### src/rtl/reu_pkg.sv
// Shared definitions for the REU register file: register indices, transfer
// type encodings, status/mask/command bit positions and the trigger states.
package reu_pkg;

    localparam logic [3:0] REG_STATUS   = 4'h0;
    localparam logic [3:0] REG_CMD      = 4'h1;
    localparam logic [3:0] REG_CA_LO    = 4'h2;
    localparam logic [3:0] REG_CA_HI    = 4'h3;
    localparam logic [3:0] REG_REUA_LO  = 4'h4;
    localparam logic [3:0] REG_REUA_MID = 4'h5;
    localparam logic [3:0] REG_REUA_HI  = 4'h6;
    localparam logic [3:0] REG_LEN_LO   = 4'h7;
    localparam logic [3:0] REG_LEN_HI   = 4'h8;
    localparam logic [3:0] REG_IMASK    = 4'h9;
    localparam logic [3:0] REG_ACTL     = 4'hA;

    localparam logic [1:0] XFER_C64_TO_REU = 2'b00;
    localparam logic [1:0] XFER_REU_TO_C64 = 2'b01;
    localparam logic [1:0] XFER_SWAP       = 2'b10;
    localparam logic [1:0] XFER_VERIFY     = 2'b11;

    localparam int STAT_IRQ  = 7;
    localparam int STAT_EOB  = 6;
    localparam int STAT_VERR = 5;
    localparam int STAT_SIZE = 4;

    localparam int MASK_EN   = 7;
    localparam int MASK_EOB  = 6;
    localparam int MASK_VERR = 5;

    localparam int CMD_EXEC     = 7;
    localparam int CMD_AUTOLOAD = 5;
    localparam int CMD_FF00DIS  = 4;

    localparam int ACTL_FIXCA   = 7;
    localparam int ACTL_FIXREUA = 6;

    typedef enum logic [1:0] {
        TRIG_IDLE,
        TRIG_ARMED,
        TRIG_EXEC
    } trigState_t;

endpackage

### src/rtl/reu_addr_counter.sv
// Loadable transfer counter with a live copy and an autoload shadow. Byte
// writes load both copies; reload copies the shadow back into the live value.
module reu_addr_counter #(
    parameter int W = 16,
    parameter logic [W-1:0] RESETVAL = '0,
    localparam int NBYTES = (W + 7) / 8
) (
    input  logic              PHI2,
    input  logic              RegReset,
    input  logic [NBYTES-1:0] wrEn,
    input  logic [7:0]        wrData,
    input  logic              inc,
    input  logic              dec,
    input  logic              fix,
    input  logic              reload,
    output logic [W-1:0]      count
);

    logic [W-1:0] shadow;
    logic [W-1:0] wrMask;
    logic [W-1:0] wrVal;

    for (genvar i = 0; i < W; i++) begin : g_bit
        assign wrMask[i] = wrEn[i / 8];
        assign wrVal[i]  = wrData[i % 8];
    end

    // Reload outranks everything so an autoload end-of-transfer wins over a
    // concurrent step.
    always_ff @(negedge PHI2) begin
        if (RegReset) begin
            count  <= RESETVAL;
            shadow <= '0;
        end else if (reload) begin
            count <= shadow;
        end else if (|wrEn) begin
            count  <= (count & ~wrMask) | (wrVal & wrMask);
            shadow <= (shadow & ~wrMask) | (wrVal & wrMask);
        end else if (inc && !fix) begin
            count <= count + 1'b1;
        end else if (dec) begin
            count <= count - 1'b1;
        end
    end

endmodule

### src/rtl/reu_regs.sv
// REU register file: $DF00-$DF1F decode, command/status/mask registers,
// transfer trigger and the CA/REUA/length counters feeding the DMA sequencer.
//
// trigger state | meaning
// TRIG_IDLE     | no transfer pending
// TRIG_ARMED    | exec written with FF00 enabled, waiting for a $FF00 write
// TRIG_EXEC     | Execute high until the sequencer raises DMA
module reu_regs
    import reu_pkg::*;
#(
    parameter int REUAW  = 19,
    parameter bit BIGREU = 1'b1
) (
    input  logic             PHI2,
    input  logic             RegReset,
    input  logic             RegCS,
    input  logic [4:0]       RegA,
    input  logic             RegWE,
    input  logic             RegRD,
    input  logic [7:0]       Din,
    output logic [7:0]       Dout,
    input  logic             FF00Wr,
    input  logic             DMA,
    input  logic             IncCA,
    input  logic             DecLen,
    input  logic             IncREUA,
    input  logic             XferEnd,
    input  logic             SetEndOfBlock,
    input  logic             SetVerifyErr,
    output logic             Execute,
    output logic [1:0]       XferType,
    output logic             Length1,
    output logic             Length2,
    output logic [15:0]      CA,
    output logic [REUAW-1:0] REUA,
    output logic             nIRQ
);

    logic [3:0]  idx;
    logic        unusedRegA4;
    logic        wrStb, wrCmd, rdStatus;
    logic        cmdExec, cmdAutoload, cmdFf00Dis;
    logic [1:0]  cmdType;
    logic [2:0]  maskReg;
    logic        fixCa, fixReua;
    logic        statIrq, statEob, statVerr;
    logic        eobNext, verrNext, irqNext;
    logic        reload;
    logic [15:0] len;
    logic [23:0] reuaExt;
    trigState_t  trigState;

    // $DF10-$DF1F mirror the lower half.
    assign idx         = RegA[3:0];
    assign unusedRegA4 = RegA[4];
    assign wrStb       = RegCS && RegWE && !DMA;
    assign wrCmd       = wrStb && (idx == REG_CMD);
    assign rdStatus    = RegCS && RegRD && (idx == REG_STATUS);
    assign reload      = XferEnd && cmdAutoload;

    // A set event on the read edge keeps its flag, and IRQ is judged on the
    // updated flags.
    assign eobNext  = SetEndOfBlock || (statEob && !rdStatus);
    assign verrNext = SetVerifyErr || (statVerr && !rdStatus);
    assign irqNext  = (statIrq && !rdStatus) ||
                      (maskReg[2] && ((eobNext && maskReg[1]) || (verrNext && maskReg[0])));

    always_ff @(negedge PHI2) begin
        if (RegReset) begin
            cmdExec     <= 1'b0;
            cmdAutoload <= 1'b0;
            cmdFf00Dis  <= 1'b1;
            cmdType     <= XFER_C64_TO_REU;
            maskReg     <= 3'b000;
            fixCa       <= 1'b0;
            fixReua     <= 1'b0;
            statIrq     <= 1'b0;
            statEob     <= 1'b0;
            statVerr    <= 1'b0;
        end else begin
            if (wrCmd) begin
                cmdExec     <= Din[CMD_EXEC];
                cmdAutoload <= Din[CMD_AUTOLOAD];
                cmdFf00Dis  <= Din[CMD_FF00DIS];
                cmdType     <= Din[1:0];
            end
            if (XferEnd) begin
                cmdExec    <= 1'b0;
                cmdFf00Dis <= 1'b1;
            end
            if (wrStb && (idx == REG_IMASK))
                maskReg <= {Din[MASK_EN], Din[MASK_EOB], Din[MASK_VERR]};
            if (wrStb && (idx == REG_ACTL)) begin
                fixCa   <= Din[ACTL_FIXCA];
                fixReua <= Din[ACTL_FIXREUA];
            end
            statIrq  <= irqNext;
            statEob  <= eobNext;
            statVerr <= verrNext;
        end
    end

    always_ff @(negedge PHI2) begin
        if (RegReset) begin
            trigState <= TRIG_IDLE;
            Execute   <= 1'b0;
        end else begin
            case (trigState)
                TRIG_IDLE, TRIG_ARMED: begin
                    if (wrCmd) begin
                        if (Din[CMD_EXEC] && Din[CMD_FF00DIS]) begin
                            trigState <= TRIG_EXEC;
                            Execute   <= 1'b1;
                        end else if (Din[CMD_EXEC]) begin
                            trigState <= TRIG_ARMED;
                        end else begin
                            trigState <= TRIG_IDLE;
                        end
                    end else if ((trigState == TRIG_ARMED) && FF00Wr) begin
                        trigState <= TRIG_EXEC;
                        Execute   <= 1'b1;
                    end else if (XferEnd) begin
                        trigState <= TRIG_IDLE;
                    end
                end
                TRIG_EXEC: begin
                    if (DMA) begin
                        trigState <= TRIG_IDLE;
                        Execute   <= 1'b0;
                    end
                end
                default: begin
                    trigState <= TRIG_IDLE;
                    Execute   <= 1'b0;
                end
            endcase
        end
    end

    reu_addr_counter #(.W(16), .RESETVAL(16'h0000)) u_ca (
        .PHI2(PHI2), .RegReset(RegReset),
        .wrEn({wrStb && (idx == REG_CA_HI), wrStb && (idx == REG_CA_LO)}),
        .wrData(Din), .inc(IncCA), .dec(1'b0), .fix(fixCa), .reload(reload),
        .count(CA)
    );

    reu_addr_counter #(.W(REUAW), .RESETVAL('0)) u_reua (
        .PHI2(PHI2), .RegReset(RegReset),
        .wrEn({wrStb && (idx == REG_REUA_HI), wrStb && (idx == REG_REUA_MID),
               wrStb && (idx == REG_REUA_LO)}),
        .wrData(Din), .inc(IncREUA), .dec(1'b0), .fix(fixReua), .reload(reload),
        .count(REUA)
    );

    // Length $0000 stands for 65536, so plain wrap-around decrement is right.
    reu_addr_counter #(.W(16), .RESETVAL(16'hFFFF)) u_len (
        .PHI2(PHI2), .RegReset(RegReset),
        .wrEn({wrStb && (idx == REG_LEN_HI), wrStb && (idx == REG_LEN_LO)}),
        .wrData(Din), .inc(1'b0), .dec(DecLen), .fix(1'b0), .reload(reload),
        .count(len)
    );

    assign Length1  = (len == 16'd1);
    assign Length2  = (len == 16'd2);
    assign XferType = cmdType;
    assign nIRQ     = !statIrq;

    always_comb begin
        reuaExt            = 24'hFFFFFF;
        reuaExt[REUAW-1:0] = REUA;
    end

    always_comb begin
        Dout = 8'hFF;
        case (idx)
            REG_STATUS:   Dout = {statIrq, statEob, statVerr, BIGREU, 4'h0};
            REG_CMD:      Dout = {cmdExec, 1'b1, cmdAutoload, cmdFf00Dis, 2'b11, cmdType};
            REG_CA_LO:    Dout = CA[7:0];
            REG_CA_HI:    Dout = CA[15:8];
            REG_REUA_LO:  Dout = reuaExt[7:0];
            REG_REUA_MID: Dout = reuaExt[15:8];
            REG_REUA_HI:  Dout = reuaExt[23:16];
            REG_LEN_LO:   Dout = len[7:0];
            REG_LEN_HI:   Dout = len[15:8];
            REG_IMASK:    Dout = {maskReg, 5'h1F};
            REG_ACTL:     Dout = {fixCa, fixReua, 6'h3F};
            default:      Dout = 8'hFF;
        endcase
    end

endmodule

### config.mk
export PLATFORM = asap7
export DESIGN_NAME = reu_regs
export DESIGN_NICKNAME = d
export VERILOG_FILES = /design/src/rtl/reu_pkg.sv /design/src/rtl/reu_addr_counter.sv /design/src/rtl/reu_regs.sv
export SDC_FILE = /design/constraint.sdc
export NUM_CORES = 1
export LEC_CHECK = 0
export ABC_AREA = 1
export BUFFER_PORTS_ARGS = -buffer_cell BUFx2_ASAP7_75t_R
export CAP_MARGIN = 20
export CORE_MARGIN = 1
export CORE_UTILIZATION = 50
export CORNER = BC
export CTS_CLUSTER_DIAMETER = 10
export CTS_CLUSTER_SIZE = 14
export DETAILED_ROUTE_END_ITERATION = 12
export PLACE_DENSITY = 0.73
export SLEW_MARGIN = 20
export SYNTH_ARGS = -nofsm -noshare
export SYNTH_HDL_FRONTEND = slang
export SYNTH_HIERARCHICAL = 1
export SYNTH_MINIMUM_KEEP_SIZE = 0
export SYNTH_SLANG_ARGS = --single-unit
### constraint.sdc
# times in ps, capacitances in fF
create_clock -name PHI2 -period 530 [get_ports PHI2]
set_input_delay 53 -clock PHI2 [delete_from_list [all_inputs] [get_ports PHI2]]
set_output_delay 53 -clock PHI2 [all_outputs]
set_load 1 [all_outputs]
==> impl_metrics.csv <==
group,metric,value,unit
sta,finalSetupTns,0,ps
critical_path,cp_cell_sequence,"INVx1 > OR4x1 > OR4x1 > NOR2x1 > BUFx2",
finish,diodes,0,
clock_tree,ctsHoldBuffers,0,
finish,syn_to_final_growth,12.14,%
die,die_area,408.4,um2
synthesis,synth_seq_cells,118,
detailed_routing,routed-via-count,12687,
critical_path,crit_path_max_fanout,3,
detailed_routing,drt-total-wl,3892,um
placed_design,port_buffers,73,
sta,maxSlewHeadroom,68.45,%
detailed_routing,drtIter0Drc,174,
clock_tree,cts_buffer_depth,2,
critical_path,crit_path_frequent_cell,"OR4x1",
job,drv_cap,0,
critical_path,cp.required,477,ps
critical_path,critPathArrivalTime,473,ps
critical_path,slowest_stage,"DFFLQNx2",
finish,fill_cells,1720,
die,fp.coreArea,328.2,um2
sta,slew_violations,0,
detailed_routing,vias_per_cell,7.372,
clock_tree,cts_tree,"built",
min_path,holdCritStartpoint,"u_reua/count[9]",
grt,grt_pass1_wl,5994,um
placed_design,hpwl,3039,um
detailed_routing,first_pass_iters,4,
grt,grt_overflow_total,0,
synthesis,syn-mean-instance-area,0.1165,um2
sta,grt_setup_unrepaired,"false",
grt,grt_pass1_vias,11551,
critical_path,max_stage_delay,43,ps
die,ioPinCount,75,
synthesis,ys_warn_count,35,
clock_tree,clock_sinks,118,
critical_path,r2r_slack,232,ps
clock_tree,cts.clk_slew.worst_paths,11,ps
power,p_leak,0.1268,uW
placed_design,place_congestion,0.6031,
detailed_routing,ant_nets,0,
synthesis,seq_area_frac_synth,20.75,%
power,power_density,8275,nW/um2
run_status,outcome,"completed",
synthesis,syn-cell-area,165.8,um2
synthesis,yosys.cell_types.count,48,
sta,worst_pin_slew,101.0,ps
finish,drive_gt1_share,33.27,%
critical_path,cp-start-kind,"flip-flop",
detailed_routing,wl_per_cell,2.261,um
die,fp.dieW,20.21,um
critical_path,critPathCaptureType,"primary output",
synthesis,synth_cells,1423,
sta,hold_viol,0,
power,ir_drop,0.002946,V
grt,grt_start_max_net_pins,28,
finish,final_nets,1603,
sta,setup_viol,0,
clock_tree,root_buffer,"BUFx4",
sta,finClkSkew,4.361,ps
critical_path,worstSetupPathType,"reg -> out",
finish,final_util,56.64,%
clock_tree,insertion_delay,64,ps
die,rows,67,
critical_path,r2r_start,"fixReua",
die,die_height,20.21,um
critical_path,startpoint,"u_len/count[2]",
clock_tree,htreeDepth,4,
die,start_util,50.51,%
clock_tree,cts_buffers,17,
min_path,min_path_type,"reg -> reg",
detailed_routing,drcViolationCount,0,
grt,grt_usage,11.49,%
-- registers in the layout, summed over array words and instances, names as in the netlist --
name,count
maskReg,3
u_len/shadow,16
statVerr,1
cmdFf00Dis,1
statIrq,1
fixReua,1
u_ca/shadow,16
cmdAutoload,1
fixCa,1
XferType,2
u_ca/count,16
statEob,1
Execute,1
cmdExec,1
u_len/count,16
u_reua/shadow,19
trigState,2
u_reua/count,19
-- placed cells by master (no fill, tap or decap), types with 13 or more instances in the layout --
cell | Yosys | final
DFFLQNx1 | 118 | 108
XOR2x2 | 41 | 41
INVx1 | 186 | 166
AO21x1 | 104 | 104
NOR2x1 | 126 | 120
OAI21x1 | 115 | 115
INVx2 | 20 | 36
NOR2x2 | 15 | 21
AND2x2 | 76 | 76
AND3x1 | 20 | 20
AOI21x1 | 137 | 137
AOI22x1 | 15 | 15
NAND2x1 | 153 | 147
BUFx10 | 0 | 16
BUFx3 | 5 | 99
BUFx2 | 29 | 73
NAND2x2 | 21 | 27
INVx3 | 6 | 13
OA211x2 | 17 | 17
BUFx6f | 7 | 17
OA21x2 | 48 | 48
NAND3x1 | 49 | 49
-- critical path: cells and delay by family, from the launching register on --
kind / cells / cell delay, ps
flip-flops: 1 / 43
AND/OR/NAND/NOR: 3 / 72
buffers and inverters: 2 / 29
-- cell usage after synthesis, drive strengths merged --
| master | n | area share (%) |
|---|---|---|
| AND2 | 79 | 4.3 |
| AND3 | 21 | 1.1 |
| OA211 | 17 | 1.2 |
| AND4 | 1 | 0.062 |
| NAND3 | 49 | 4.7 |
| OR3 | 4 | 0.21 |
| NAND2 | 174 | 9.9 |
| NOR3 | 7 | 0.68 |
| AOI221 | 12 | 1.5 |
| NOR2 | 141 | 8.0 |
| OAI21 | 115 | 8.1 |
| AOI211 | 7 | 0.74 |
| AOI22 | 15 | 1.3 |
| FA | 3 | 0.37 |
| AO22 | 8 | 0.63 |
| OA31 | 1 | 0.13 |
| DFFLQN | 118 | 21 |
| AO21 | 106 | 5.6 |
| AOI21 | 137 | 9.6 |
| OR2 | 7 | 0.37 |
| AO221 | 4 | 0.35 |
| OAI22 | 8 | 0.70 |
| BUF | 60 | 4.5 |
| OR4 | 9 | 0.55 |
| XNOR2 | 2 | 0.20 |
| OA21 | 48 | 3.0 |
| INV | 218 | 6.3 |
| XOR2 | 51 | 5.0 |
| TIELO | 1 | 0.026 |
-- per-stage QoR --
stage	instance area, um2	setup WS [ps]	cells	power (uW)	hold WS, ps
6_report	185.9	4.503	1721	1538	48.97
5_1_grt	185.9	0.02293	1721	1579	50.82
3_3_place_gp	177.0	-2.689	1658	1086	48.43
3_5_place_dp	177.0	-6.343	1658	1091	48.93
2_1_floorplan	167.2	-15.80	1426	989.9	46.98
4_1_cts	183.8	0.09626	1699	1519	48.92
-- cells by family (layout without fill, tap and decap cells) --
logic type	Yosys count	in the layout	share of synthesized area [%]
simple gates	492	492	29.89
compound gates	478	478	32.85
buf+inv	278	439	10.89
flops	118	118	20.75
other cells	1	4	0.02638
xor+xnor	53	53	5.224
fa+ha+maj	3	3	0.3694
-- layout make-up --
type | instances | area (um2) | share of cell area, %
Sequential cell | 118 | 34.55 | 18.59
Tap cell | 134 | 3.907 | 2.102
Tie cell | 4 | 0.1750 | 0.09411
Multi-Input combinational cell | 1026 | 114.1 | 61.37
Clock buffer | 21 | 4.593 | 2.470
Clock inverter | 11 | 1.210 | 0.6509
Inverter | 218 | 10.92 | 5.874
Timing Repair Buffer | 189 | 16.46 | 8.854
-- timing repair --
action                     4_1_cts  5_1_grt
resized for setup               15       14
setup endpoints to repair        6        8
setup buffers                    9       22
pin swaps                        0        1
-- per-layer routing --
| metal | part of all wire [%] | vias up | wire [um] | global-route usage (%) |
|---|---|---|---|---|
| M7 | 0 | - | 0 | 0 |
| M6 | 0 | 0 | 0 | 0 |
| M5 | 1.7 | 0 | 68 | 2.085 |
| M4 | 9.2 | 45 | 360 | 2.256 |
| M3 | 49 | 769 | 1906 | 23.36 |
| M2 | 40 | 6928 | 1557 | 27.80 |
| M1 | - | 4945 | - | - |
-- report_power, final --
group / total (uW) / internal, uW / switching, uW / leakage [uW]
clock network: 426 / 259 / 167 / 0.00520
registers: 409 / 379 / 30.2 / 0.0191
logic: 703 / 294 / 409 / 0.102
-- final timing paths --
check | to | depth (start not counted)
worst max-delay path | Length1 | 5
worst min-delay path | u_reua/count[9] | 1
worst max register to register | u_reua/count[18] | 16
worst min register to register | u_reua/count[9] | 1
No activity file was read; power rests on OpenSTA's default activity.
